**config.mk**
```make
export PLATFORM = asap7
export DESIGN_NAME = div_issue_ctrl
export DESIGN_NICKNAME = d
export VERILOG_FILES = /design/src/rtl/div_ctrl_pkg.sv /design/src/rtl/div_resp_fifo.sv /design/src/rtl/div_issue_ctrl.sv
export SDC_FILE = /design/constraint.sdc
export NUM_CORES = 1
export LEC_CHECK = 0
export ABC_AREA = 1
export BUFFER_PORTS_ARGS = -buffer_cell BUFx2_ASAP7_75t_R
export CORE_ASPECT_RATIO = 1.5
export CORE_MARGIN = 1
export CORE_UTILIZATION = 62
export CORNER = WC
export DETAILED_ROUTE_END_ITERATION = 8
export GPL_TIMING_DRIVEN = 0
export PLACE_DENSITY = 0.83
export SYNTH_ARGS = -nofsm -noshare
export SYNTH_HDL_FRONTEND = slang
export SYNTH_SLANG_ARGS = --single-unit
```
**constraint.sdc**
```tcl
# times in ps, capacitances in fF
create_clock -name clock -period 1170 [get_ports clock]
set_clock_uncertainty 5 [all_clocks]
set_input_delay 58.5 -clock clock [delete_from_list [all_inputs] [get_ports clock]]
set_output_delay 58.5 -clock clock [all_outputs]
set_load 0.5 [all_outputs]
```
**src/rtl/div_ctrl_pkg.sv**
```systemverilog
// Shared types and default widths for the divider issue controller.
//
// Contents:
//   *_DEF      default widths, latency and FIFO depth
//   div_req_t  one divide request {dividend, divisor}
//   div_tag_t  sideband travelling next to the divider {valid, id, dbz}
//   div_resp_t one buffered result {id, dbz, quotient, remainder}
//
// The structs are sized at the default widths. div_issue_ctrl builds its own
// copies at its actual parameter values so that it can be re-parameterised.
package div_ctrl_pkg;

    localparam int unsigned DIVIDENDLEN_DEF = 16;
    localparam int unsigned DIVISORLEN_DEF  = 8;
    localparam int unsigned PIPE_LAT_DEF    = 16;
    localparam int unsigned FIFO_DEPTH_DEF  = 4;

    typedef struct packed {
        logic [DIVIDENDLEN_DEF-1:0] dividend;
        logic [DIVISORLEN_DEF-1:0]  divisor;
    } div_req_t;

    typedef struct packed {
        logic valid;
        logic id;
        logic dbz;
    } div_tag_t;

    typedef struct packed {
        logic                       id;
        logic                       dbz;
        logic [DIVIDENDLEN_DEF-1:0] quotient;
        logic [DIVISORLEN_DEF-1:0]  remainder;
    } div_resp_t;

endpackage

```
**src/rtl/div_resp_fifo.sv**
```systemverilog
// Response FIFO sitting behind the divider.
//
// Parameters:
//   DEPTH    number of entries, power of two and >= 2
//   entry_t  stored type (defaults to div_resp_t)
//
// Ports:
//   clock, reset    rising-edge clock, synchronous active-high reset
//   push/push_data  write one entry
//   pop             drop the head entry
//   pop_data        head entry (held in a register, zero after reset)
//   empty/full      occupancy flags
//
// Push and pop may coincide at any occupancy. Pointers wrap naturally because
// DEPTH is a power of two.
module div_resp_fifo
    import div_ctrl_pkg::*;
#(
    parameter int unsigned DEPTH   = FIFO_DEPTH_DEF,
    parameter type         entry_t = div_resp_t
) (
    input  logic   clock,
    input  logic   reset,
    input  logic   push,
    input  entry_t push_data,
    input  logic   pop,
    output entry_t pop_data,
    output logic   empty,
    output logic   full
);

    localparam int unsigned PW = $clog2(DEPTH);
    localparam int unsigned CW = $clog2(DEPTH + 1);

    entry_t        mem_q [DEPTH];
    logic [PW-1:0] wr_ptr_q;
    logic [PW-1:0] rd_ptr_q;
    logic [CW-1:0] count_q;

    always_ff @(posedge clock) begin
        if (reset) begin
            mem_q    <= '{default: '0};
            wr_ptr_q <= '0;
            rd_ptr_q <= '0;
            count_q  <= '0;
        end else begin
            if (push) begin
                mem_q[wr_ptr_q] <= push_data;
                wr_ptr_q        <= wr_ptr_q + PW'(1);
            end
            if (pop) begin
                rd_ptr_q <= rd_ptr_q + PW'(1);
            end
            if (push && !pop) begin
                count_q <= count_q + CW'(1);
            end else if (pop && !push) begin
                count_q <= count_q - CW'(1);
            end
        end
    end

    assign pop_data = mem_q[rd_ptr_q];
    assign empty    = (count_q == '0);
    assign full     = (count_q == CW'(DEPTH));

endmodule

```
**src/rtl/div_issue_ctrl.sv**
```systemverilog
// Issue controller and round-robin arbiter in front of a fixed-latency,
// non-stallable pipelined divider shared by two requesters.
//
// Ports:
//   clock, reset                  rising-edge clock, synchronous active-high reset
//   reqN_valid/ready              request handshake for requester N (0, 1)
//   reqN_dividend/divisor         operands, held stable until accepted
//   div_dividend/divisor          operands into divider stage 0 (zero when idle)
//   div_quotient/remainder        divider final-stage result
//   resp_valid/ready              response handshake (FIFO head)
//   resp_id/dbz/quotient/remainder head entry contents
//   stat_issued/completed/dbz     16-bit wrapping counters, present only when
//                                 DIVCTRL_STATS_EN is defined
//
// Requester ID and divide-by-zero travel in a sideband shift register matched
// to the divider latency. Credits equal the FIFO depth, so a result leaving the
// divider always finds a free FIFO slot.
module div_issue_ctrl
    import div_ctrl_pkg::*;
#(
    parameter int unsigned DIVIDENDLEN = DIVIDENDLEN_DEF,
    parameter int unsigned DIVISORLEN  = DIVISORLEN_DEF,
    parameter int unsigned PIPE_LAT    = PIPE_LAT_DEF,
    parameter int unsigned FIFO_DEPTH  = FIFO_DEPTH_DEF
) (
    input  logic                   clock,
    input  logic                   reset,
    input  logic                   req0_valid,
    output logic                   req0_ready,
    input  logic [DIVIDENDLEN-1:0] req0_dividend,
    input  logic [DIVISORLEN-1:0]  req0_divisor,
    input  logic                   req1_valid,
    output logic                   req1_ready,
    input  logic [DIVIDENDLEN-1:0] req1_dividend,
    input  logic [DIVISORLEN-1:0]  req1_divisor,
    output logic [DIVIDENDLEN-1:0] div_dividend,
    output logic [DIVISORLEN-1:0]  div_divisor,
    input  logic [DIVIDENDLEN-1:0] div_quotient,
    input  logic [DIVISORLEN-1:0]  div_remainder,
    output logic                   resp_valid,
    input  logic                   resp_ready,
    output logic                   resp_id,
    output logic                   resp_dbz,
    output logic [DIVIDENDLEN-1:0] resp_quotient,
    output logic [DIVISORLEN-1:0]  resp_remainder
`ifdef DIVCTRL_STATS_EN
    ,
    output logic [15:0]            stat_issued,
    output logic [15:0]            stat_completed,
    output logic [15:0]            stat_dbz
`endif
);

    localparam int unsigned CRW = $clog2(FIFO_DEPTH + 1);

    typedef struct packed {
        logic                   id;
        logic                   dbz;
        logic [DIVIDENDLEN-1:0] quotient;
        logic [DIVISORLEN-1:0]  remainder;
    } resp_t;

    logic [CRW-1:0] credits_q;
    logic [CRW-1:0] credits_d;
    logic           last_gnt_q;   // requester granted on the most recent issue
    div_tag_t       tag_q [PIPE_LAT];

    logic  gnt0;
    logic  gnt1;
    logic  issue;
    logic  issue_dbz;
    logic  pop;
    logic  push;
    logic  fifo_empty;
    logic  fifo_full;
    resp_t push_data;
    resp_t head;

    // Arbitration: a lone requester wins; on contention the one not granted last.
    always_comb begin
        gnt0 = 1'b0;
        gnt1 = 1'b0;
        if (credits_q != '0) begin
            if (req0_valid && req1_valid) begin
                gnt0 = last_gnt_q;
                gnt1 = ~last_gnt_q;
            end else begin
                gnt0 = req0_valid;
                gnt1 = req1_valid;
            end
        end
    end

    assign issue      = gnt0 | gnt1;
    assign req0_ready = gnt0;
    assign req1_ready = gnt1;

    always_comb begin
        div_dividend = '0;
        div_divisor  = '0;
        if (gnt0) begin
            div_dividend = req0_dividend;
            div_divisor  = req0_divisor;
        end else if (gnt1) begin
            div_dividend = req1_dividend;
            div_divisor  = req1_divisor;
        end
    end

    // Zero divisors still go down the pipe; their result is replaced at the tail.
    assign issue_dbz = issue && (div_divisor == '0);

    always_comb begin
        credits_d = credits_q;
        if (issue && !pop) begin
            credits_d = credits_q - CRW'(1);
        end else if (pop && !issue) begin
            credits_d = credits_q + CRW'(1);
        end
    end

    always_ff @(posedge clock) begin
        if (reset) begin
            tag_q      <= '{default: '0};
            last_gnt_q <= 1'b1;
            credits_q  <= CRW'(FIFO_DEPTH);
        end else begin
            tag_q[0] <= '{valid: issue, id: gnt1, dbz: issue_dbz};
            for (int i = 1; i < int'(PIPE_LAT); i++) begin
                tag_q[i] <= tag_q[i-1];
            end
            if (issue) begin
                last_gnt_q <= gnt1;
            end
            credits_q <= credits_d;
        end
    end

    // Tail: merge the sideband with the divider result.
    assign push = tag_q[PIPE_LAT-1].valid;

    always_comb begin
        push_data.id        = tag_q[PIPE_LAT-1].id;
        push_data.dbz       = tag_q[PIPE_LAT-1].dbz;
        push_data.quotient  = div_quotient;
        push_data.remainder = div_remainder;
        if (tag_q[PIPE_LAT-1].dbz) begin
            push_data.quotient  = '1;
            push_data.remainder = '0;
        end
    end

    div_resp_fifo #(
        .DEPTH   (FIFO_DEPTH),
        .entry_t (resp_t)
    ) u_resp_fifo (
        .clock     (clock),
        .reset     (reset),
        .push      (push),
        .push_data (push_data),
        .pop       (pop),
        .pop_data  (head),
        .empty     (fifo_empty),
        .full      (fifo_full)
    );

    assign resp_valid     = ~fifo_empty;
    assign pop            = resp_valid & resp_ready;
    assign resp_id        = head.id;
    assign resp_dbz       = head.dbz;
    assign resp_quotient  = head.quotient;
    assign resp_remainder = head.remainder;

    // Credit accounting must make this impossible.
    push_never_full : assert property (@(posedge clock) disable iff (reset)
        !(push && fifo_full));

`ifdef DIVCTRL_STATS_EN
    logic [15:0] stat_issued_q;
    logic [15:0] stat_completed_q;
    logic [15:0] stat_dbz_q;

    always_ff @(posedge clock) begin
        if (reset) begin
            stat_issued_q    <= '0;
            stat_completed_q <= '0;
            stat_dbz_q       <= '0;
        end else begin
            if (issue) begin
                stat_issued_q <= stat_issued_q + 16'd1;
            end
            if (pop) begin
                stat_completed_q <= stat_completed_q + 16'd1;
            end
            if (pop && head.dbz) begin
                stat_dbz_q <= stat_dbz_q + 16'd1;
            end
        end
    end

    assign stat_issued    = stat_issued_q;
    assign stat_completed = stat_completed_q;
    assign stat_dbz       = stat_dbz_q;
`endif

endmodule
```
==> parameters.txt, run 1 <==
Parameter                              Value

Status
  Outcome ... finished, final reports clean

Critical path
  Library cell appearing most often on the critical path ... BUFx2_ASAP7_75t_R
  Req. time, crit path ... 1107 ps
  Delay of the slowest cell on the worst path ... 106 ps
  Register-to-register path setup slack ... 700 ps
  Slowest stage cell on the critical path ... DFFHQNx1_ASAP7_75t_R
  End point of the critical path ... div_dividend[12]
  Launch point of the critical path ... last_gnt_q
  Signal arrival time at the worst endpoint ... 536 ps
  Worst flop-to-flop path startpoint ... credits_q[0]
  Ordered list of cells on the worst path ... INVx3 -> AOI21x1 -> BUFx6f -> BUFx2 -> AO32x1 -> BUFx2 -> BUFx2
  Crit path launch type ... flip-flop
  Type of the worst setup path ... flip-flop to output port
  Reg2Reg Depth ... 10
  Kind of cell adding the most delay to the critical path ... buffers and inverters
  Critical register-to-register path endpoint ... tag_q[45]
  Critical path capture point type ... output port
  Highest fanout seen on the critical path ... 10
  Crit path depth ... 7
  Buffers and inverters on the worst path ... 5

Timing
  Maximum achievable frequency ... 1670 MHz
  Final Hold Fails ... 0
  Fin. max-slew vios ... 0
  Worst hold slack after final layout ... 8.20 ps
  Setup repair after global routing missed its margin ... no
  Setup-failing EPs final ... 0
  Shortest period the worst path allows ... ~600 ps
  Relative slew slack ... between 50% and 60%
  Summed negative setup slack over all endpoints ... 0 ps
  Actual transition at the worst max-transition pin ... 149 ps
  Share of the cycle needed by the critical path after routing ... 51.2%

Logic synthesis
  Post-Synthesis Net Count ... 950
  Number of instances in the synthesized netlist ... between 800 and 900
  Fraction of the yosys area taken by sequential cells ... 42.2%
  Yosys warnings ... 1
  Dominant combinational cell family by area after synthesis ... compound AO/OA/AOI/OAI gates
  Xor and xnor fraction of the mapped netlist area ... less than 1%
  Synthesized-area fraction occupied by ao, oa, aoi and oai cells ... between 20% and 30%
  Simple-gate portion of the synthesized area ... 19.4%
  #FFs+latches synth ... around 160
  Adder-Cell Fraction of Synth Area ... 0%
  Avg Cell Area, Syn ... approximately 0.13 sq um
  Number of distinct library cells after synthesis ... 28
  Area of the mapped netlist ... 113 sq um

Clocking
  Clock tree root driver cell ... BUFx4_ASAP7_75t_R
  CTS HTree Levels ... 4
  # clock sinks ... 163
  Clock tree from TritonCTS ... done
  Number of clock buffers inserted by TritonCTS ... 17
  Count of buffers added by post-CTS timing repair for setup ... 0
  Clock transition time at the flip-flop clock pins of the worst setup and hold paths ... around 28 ps
  Clk buf depth ... 2
  Clock latency on the worst-skew pair ... 130 ps

Place
  Number of input and output port buffers inserted ... roughly 130
  Final HPWL from detailed placement ... 1770 um
  Weighted congestion at the end of routability-driven global placement ... 0.581
  Cell area reported after detailed placement ... 126 sq um

Route
  Antenna Violating Nets Remaining ... 0
  1st-pass router iterations ... 6
  Number of DRC markers after the initial detailed-route iteration ... 168
  Via/cell ratio ... slightly below 7
  DRC errors left ... 0
  Drt total wl ... 2430 um
  Routed length per placed instance ... about 2.1 um
  Total number of vias ... 8094

Die
  Die Outline Area ... 241 sq um
  Vertical die dimension ... 18.5 um
  Initial core utilization ... 63.5%
  Horizontal extent of the die ... ~13 um
  I/O Pins ... 130
  Number of rows in the core area ... 60
  Placeable Area ... about 180 sq um

Layout
  Number of nets at the end of the flow ... 1109
  Leading cell types in the layout, fill and taps excluded ... BUFx2_ASAP7_75t_R (288), DFFHQNx1_ASAP7_75t_R (163), AO21x1_ASAP7_75t_R (147), NAND2x1_ASAP7_75t_R (111), OA211x2_ASAP7_75t_R (80)
  Antenna cell count ... 0
  Leading cell type in the layout, fill and taps excluded ... BUFx2_ASAP7_75t_R
  Share of post-route cells with drive strength above 1 ... 43.8%
  Final design area excluding fillers ... approximately 130 sq um
  Fill cell instance count of the final layout ... 894
  Relative area change from synthesis to final layout ... 19.1%

Pwr
  Maximum vdd drop ... approximately 2.3 mV
  Logic pwr share ... 27.5%
  Leakage ... 1840 nW
  Ratio of total power to cell area ... 2710 nW/um^2
  Pwr Total ... 364 uW
  Portion of total power attributed to sequential cells ... about two fifths
  Sw Share ... approximately a third
  Pint ... 240 uW
  Clk pwr share ... 33.7%
  Total net switching power ... around 120 uW

Global route
  Grt total ovfl ... 0
  Global-route total usage across every layer ... 12.4%
  Maximum number of pins on one net before global-route repair ... 21
  Global-route wire length before repair ... 3760 um
  Vias in the first global route ... 7738

Job
  Count of maximum capacitance violations ... 0

Min path
  Class of the most critical hold timing path ... primary input to flip-flop
registers in the layout (all words and copies together) (netlist names):
register and count:
u_resp_fifo.mem_q 104, tag_q 45, credits_q 3, u_resp_fifo.count_q 3, push_data 2, u_resp_fifo.rd_ptr_q 2
u_resp_fifo.wr_ptr_q 2, last_gnt_q 1, push 1
per-stage QoR:
step	std cells	utilization [%]	setup slack, ps
floorplan	873	-	763
global route	1165	75.6	551
global placement	1122	70.8	709
CTS	1164	75.6	572
finish	1165	75.6	571
detailed placement	1122	70.8	712
cells in the mapped netlist, drive strengths merged:
library cell,number,share of area (%)
DFFHQN,163,42
BUF,158,11
AO21,147,11
NAND2,116,9.3
OA211,80,8.3
NOR2,61,5.0
INV,40,1.7
AOI21,30,3.1
NAND3,18,2.9
AO32,16,1.7
OR2,16,1.2
OAI21,7,0.72
AND3,6,0.47
AND2,4,0.31
OA21,4,0.36
AOI22,2,0.26
OR3,2,0.16
XOR2,2,0.30
AO221,1,0.14
cell families after synthesis:
| group | Yosys count |
|---|---|
| AO/OA/AOI/OAI | 287 |
| AND/OR/NAND/NOR | 223 |
| flip-flops | 163 |
| buffers and inverters | 198 |
| XOR/XNOR | 2 |
worst min path at each step:
stage / start / to / slack [ps] / cells past startpoint
floorplan: tag_q[5] / push / 67 / 1
global placement: tag_q[25] / tag_q[22] / 67 / 1
detailed placement: tag_q[25] / tag_q[22] / 67 / 1
CTS: div_remainder[2] / u_resp_fifo.mem_q[54] / 4 / 4
global route: div_remainder[4] / u_resp_fifo.mem_q[56] / 5 / 4
finish: div_remainder[4] / u_resp_fifo.mem_q[82] / 8 / 4
routing by layer:
layer	global-route usage (%)	vias to the layer above	wire, um	part of all wire, %
M7	0	-	0	0
M6	0	0	0	0
M2	24.0	4303	761	31
M1	-	3174	-	-
M4	4.90	81	284	12
M5	2.51	0	62	2.5
M3	28.4	536	1320	54
layout make-up:
class	instances	area, sq um	area share [%]
Tap cell	120	3.50	2.61
Buffer	158	11.9	8.87
Clock buffer	17	3.37	2.51
Sequential cell	163	47.5	35.4
Multi-Input combinational cell	512	51.4	38.3
Inverter	40	1.90	1.41
Clock inverter	15	4.42	3.29
Timing Repair Buffer	140	10.2	7.60
tightest hold or removal path, delay by kind of cell:
kind            cells  cell delay [ps]
buf+inv             2               50
simple gates        1               33
compound gates      1               20
power groups by stage:
stage | clock (mW) | sequential (mW) | combinational (mW)
floorplan | 0 | 0.146 | 0.0753
global placement | 0 | 0.146 | 0.0980
detailed placement | 0 | 0.146 | 0.0987
CTS | 0.122 | 0.141 | 0.0998
global route | 0.127 | 0.141 | 0.104
finish | 0.123 | 0.141 | 0.100
repair_timing:
item / in CTS / in global routing
hold buffers: 10 / 1
endpoints found under the hold margin: 17 / 1
resized for setup: 0 / 0
(Power assumes the default switching activity.)
==> run 2, diff against run 1 <==
CORE_UTILIZATION = 58   (was 62)
PLACE_DENSITY = 0.78   (was 0.83)
clock period = 600 ps   (was 1170 ps; I/O delays follow)
==> parameters.txt, run 2 (same netlist as run 1, synthesis figures left out) <==
Parameter                              Value

Status
  Outcome ... finished, final reports clean

Clocking
  CTS HTree Levels ... 4
  Number of clock buffers inserted by TritonCTS ... 17
  Clock tree from TritonCTS ... done
  Number of instances resized during post-cts repair ... 0
  Clock tree root driver cell ... BUFx4_ASAP7_75t_R
  Clock transition time at the flip-flop clock pins of the worst setup and hold paths ... slightly below 30 ps
  Clk buf depth ... 2
  Clock latency on the worst-skew pair ... 128 ps
  Count of buffers added by post-CTS timing repair for setup ... 0
  # clock sinks ... 163
  Hold buffer count at cts ... 26

Die
  Vertical die dimension ... 19.1 um
  I/O Pins ... 130
  Number of rows in the core area ... 62
  Die Outline Area ... 255 sq um
  Horizontal extent of the die ... about 13 um
  Initial core utilization ... 59.4%
  Placeable Area ... ~190 sq um

Critical path
  Req. time, crit path ... 565 ps
  Library cell appearing most often on the critical path ... BUFx2_ASAP7_75t_R
  Delay of the slowest cell on the worst path ... 105 ps
  Signal arrival time at the worst endpoint ... 537 ps
  Type of the worst setup path ... flip-flop to output port
  Ordered list of cells on the worst path ... INVx3 -> AOI21x1 -> BUFx6f -> BUFx2 -> AO32x1 -> BUFx2 -> BUFx2
  Critical path capture point type ... output port
  Crit path launch type ... flip-flop
  Slowest stage cell on the critical path ... DFFHQNx1_ASAP7_75t_R
  Highest fanout seen on the critical path ... 10

Layout
  Most flops, register ... u_resp_fifo.mem_q
  Leading cell types in the layout, fill and taps excluded ... BUFx2_ASAP7_75t_R (303), DFFHQNx1_ASAP7_75t_R (163), AO21x1_ASAP7_75t_R (147), NAND2x1_ASAP7_75t_R (111), OA211x2_ASAP7_75t_R (80)
  Registers with the most flip-flops ... u_resp_fifo.mem_q x104, tag_q x45
  Leading cell type in the layout, fill and taps excluded ... BUFx2_ASAP7_75t_R
  Antenna cell count ... 0
  Number of nets at the end of the flow ... approximately 1100
  Share of post-route cells with drive strength above 1 ... between 40% and 50%
  Max FFs per register ... 104
  Relative area change from synthesis to final layout ... 20.3%

Route
  Total number of vias ... 8126
  1st-pass router iterations ... 6
  Number of DRC markers after the initial detailed-route iteration ... 132
  DRC errors left ... 0
  Antenna Violating Nets Remaining ... 0
  Routed length per placed instance ... 2.06 um
  Drt total wl ... 2440 um
  Via/cell ratio ... about 7

Global route
  Maximum number of pins on one net before global-route repair ... 21
  Global-route wire length before repair ... 3850 um
  Global-route total usage across every layer ... 11.9%
  Grt total ovfl ... 0
  Vias in the first global route ... 7894

Pwr
  Maximum vdd drop ... roughly 2.5 mV
  Ratio of total power to cell area ... 5230 nW/um^2
  Sw Share ... between 30% and 40%
  Clk pwr share ... 33.9%
  Logic pwr share ... 27.4%
  Leakage ... around 1900 nW
  Total net switching power ... 237 uW
  Portion of total power attributed to sequential cells ... just under 40%
  Pint ... 471 uW

Timing
  Relative slew slack ... a little over half
  Actual transition at the worst max-transition pin ... 149 ps
  Setup-failing EPs final ... 0
  Fin. max-slew vios ... 0
  Maximum achievable frequency ... about 1700 MHz
  Setup repair after global routing missed its margin ... no
  Final Hold Fails ... 0
  Shortest period the worst path allows ... roughly 570 ps
  Worst hold slack after final layout ... 5.13 ps
  Share of the cycle needed by the critical path after routing ... 95.4%
  Summed negative setup slack over all endpoints ... 0 ps

Place
  Number of input and output port buffers inserted ... 129
  Final HPWL from detailed placement ... 1750 um
  Weighted congestion at the end of routability-driven global placement ... about 0.57

Job
  Count of maximum capacitance violations ... 0

Min path
  Class of the most critical hold timing path ... primary input to flip-flop
[run 2: cell count changes in the layout (fill, tap and decap cells not counted), sizes merged]
cell and change:
BUF +15
[run 2: per-layer routing]
metal | GRT usage (%) | vias up | routed length, um
M7 | 0 | - | 0
M6 | 0 | 0 | 3
M5 | 2.97 | 2 | 75
M4 | 3.75 | 76 | 222
M3 | 27.1 | 490 | 1320
M2 | 23.6 | 4354 | 818
M1 | - | 3204 | -
[run 2: final timing paths]
check | to | cells after the start | slack [ps] | startpoint
worst max-delay path | div_dividend[9] | 7 | 28 | last_gnt_q
worst max register to register | tag_q[45] | 10 | 137 | credits_q[0]
worst min-delay path | tag_q[45] | 7 | 5 | req1_divisor[5]
worst min register to register | tag_q[9] | 1 | 60 | tag_q[12]
[run 2: power groups by stage]
| stage | combinational, mW | sequential, mW | clock [mW] |
|---|---|---|---|
| after floorplan | 0.146 | 0.283 | 0 |
| after global routing | 0.204 | 0.275 | 0.250 |
| after CTS | 0.195 | 0.275 | 0.241 |
| after detailed placement | 0.191 | 0.284 | 0 |
| after global placement | 0.190 | 0.284 | 0 |
| final | 0.194 | 0.275 | 0.240 |
[run 2: worst max-delay path: cells and delay by family (launching register included)]
kind / cells / cell delay, ps
AO/OA/AOI/OAI: 2 / 118
flip-flops: 1 / 105
buffers and inverters: 5 / 185
[run 2: final cells by class]
class,instances,area (sq um)
Timing Repair Buffer,155,11.3
Fill cell,1028,54.2
Sequential cell,163,47.5
Clock inverter,15,4.56
Inverter,40,1.90
Multi-Input combinational cell,512,51.4
Tap cell,124,3.62
Clock buffer,17,3.37
Buffer,158,11.9
[run 2: metrics by stage]
step                      setup WS, ps  total power, mW  std cells  utilization, %  instance area, sq um
final                             27.9            0.709       1184            71.4                   136
after floorplan                    211            0.429        873               -                   113
after global routing              5.40            0.729       1184            71.4                   136
after global placement             168            0.474       1126            66.3                   126
after CTS                         27.1            0.711       1184            71.4                   136
after detailed placement           168            0.475       1126            66.3                   126
==> run 3, diff against run 2 <==
CORE_UTILIZATION = 51   (was 58)
PLACE_DENSITY = 0.7   (was 0.78)
==> parameters.txt, run 3 (same netlist as run 1, synthesis figures left out) <==
Parameter                              Value

Status
  Outcome ... finished, final reports clean

Pwr
  Maximum vdd drop ... 2.21 mV
  Ratio of total power to cell area ... 5320 nW/um^2
  Pwr Total ... ~720 uW
  Leakage ... 1860 nW

Route
  DRC errors left ... 0
  Antenna Violating Nets Remaining ... 0
  Drt total wl ... 2460 um
  1st-pass router iterations ... 4
  Number of DRC markers after the initial detailed-route iteration ... 143
  Total number of vias ... 8046
  Via/cell ratio ... 6.76
  Routed length per placed instance ... approximately 2.1 um

Die
  Horizontal extent of the die ... 14.1 um
  Die Outline Area ... 286 sq um
  I/O Pins ... 130
  Vertical die dimension ... 20.2 um
  Number of rows in the core area ... 67
  Initial core utilization ... 51.5%
  Placeable Area ... 219 sq um

Layout
  Registers with the most flip-flops ... u_resp_fifo.mem_q x104, tag_q x45
  Most flops, register ... u_resp_fifo.mem_q
  Leading cell types in the layout, fill and taps excluded ... BUFx2_ASAP7_75t_R (299), DFFHQNx1_ASAP7_75t_R (163), AO21x1_ASAP7_75t_R (147), NAND2x1_ASAP7_75t_R (111), OA211x2_ASAP7_75t_R (80)
  Number of nets at the end of the flow ... 1120
  Antenna cell count ... 0
  Fill cell instance count of the final layout ... 1218
  Max FFs per register ... about 100
  Leading cell type in the layout, fill and taps excluded ... BUFx2_ASAP7_75t_R
  Share of post-route cells with drive strength above 1 ... 44.4%
  Area of the multi-input gates ... 51.4 sq um
  Sequential Area ... 47.5 sq um
  Number of standard cells in the final layout excluding fillers ... ~1200
  Relative area change from synthesis to final layout ... 19.5%

Clocking
  Hold buffer count at cts ... 22
  Clock tree root driver cell ... BUFx4_ASAP7_75t_R
  Clock tree from TritonCTS ... done
  # clock sinks ... 163
  Clk buf depth ... 2
  CTS HTree Levels ... 4
  Count of buffers added by post-CTS timing repair for setup ... 0
  Number of instances resized during post-cts repair ... 0
  Clock transition time at the flip-flop clock pins of the worst setup and hold paths ... 27 ps
  Number of clock buffers inserted by TritonCTS ... 17
  Clock latency on the worst-skew pair ... 128 ps

Critical path
  Register-to-register path setup slack ... approximately 140 ps
  Crit path launch type ... flip-flop
  Type of the worst setup path ... flip-flop to output port
  Signal arrival time at the worst endpoint ... 537 ps
  Highest fanout seen on the critical path ... 10
  Critical path capture point type ... output port
  Req. time, crit path ... ~570 ps

Global route
  Busiest grt layer ... M3
  Global-route M3 utilization ... 23.9%
  Vias in the first global route ... 7686
  GR Layer Usage M4 ... under 10%
  Grt total ovfl ... 0
  M2 Use GR ... 21.7%
  Global-route total usage across every layer ... 10.8%
  Global-route wire length before repair ... 3840 um
  Maximum number of pins on one net before global-route repair ... 18

Place
  Weighted congestion at the end of routability-driven global placement ... 0.560
  Final HPWL from detailed placement ... approximately 1800 um
  Number of input and output port buffers inserted ... 129
  Number of placed cells counting well taps ... 1136

Timing
  Shortest period the worst path allows ... between 500 and 600 ps
  Setup repair after global routing missed its margin ... no
  Setup-failing EPs final ... 0
  Actual transition at the worst max-transition pin ... ~150 ps
  Share of the cycle needed by the critical path after routing ... 95.4%
  Relative slew slack ... 53.5%
  Final Hold Fails ... 0
  Summed negative setup slack over all endpoints ... 0 ps
  Fin. max-slew vios ... 0
  Maximum achievable frequency ... 1750 MHz

Min path
  Class of the most critical hold timing path ... primary input to flip-flop

Job
  Count of maximum capacitance violations ... 0
-- run 3: critical path, cell delays in order, from the launching register on --
cell and delay, ps:
DFFHQNx1_ASAP7_75t_R 105, INVx3_ASAP7_75t_R 25, AOI21x1_ASAP7_75t_R 75, BUFx6f_ASAP7_75t_R 60, BUFx2_ASAP7_75t_R 50, AO32x1_ASAP7_75t_R 42, BUFx2_ASAP7_75t_R 27, BUFx2_ASAP7_75t_R 24
-- run 3: power by group --
part | total, mW | switching (mW) | internal [mW]
clock network | 0.247 | 0.111 | 0.136
registers | 0.275 | 0.00823 | 0.266
logic | 0.195 | 0.103 | 0.0909
-- run 3: final timing paths --
path                     from  cells past startpoint              endpoint
min reg2reg         tag_q[13]                      1             tag_q[10]
max reg2reg      credits_q[2]                     10             tag_q[45]
min          div_remainder[2]                      5  u_resp_fifo.mem_q[2]
max                last_gnt_q                      7      div_dividend[14]
-- run 3: area by class of cell --
| cell class | count | share of cell area, % |
|---|---|---|
| Inverter | 40 | 1.41 |
| Multi-Input combinational cell | 512 | 38.2 |
| Buffer | 158 | 8.84 |
| Sequential cell | 163 | 35.3 |
| Tap cell | 134 | 2.90 |
| Clock buffer | 20 | 3.30 |
| Timing Repair Buffer | 151 | 8.17 |
| Clock inverter | 12 | 1.92 |
-- run 3: through the flow --
step / hold slack (ps) / utilization (%) / instance area, sq um / worst slack, ps
after floorplan: 43.6 / - / 113 / 211
after CTS: 1.06 / 61.6 / 135 / 26.1
after detailed placement: 67.0 / 57.6 / 126 / 167
after global placement: 67.5 / 57.6 / 126 / 165
after global routing: 0.725 / 61.6 / 135 / 5.32
final: 4.26 / 61.6 / 135 / 27.8
-- run 3: layer usage --
metal	vias up	wire length, um
M7	-	0
M6	0	0
M5	0	69
M4	83	217
M3	419	1310
M2	4348	861
M1	3196	-
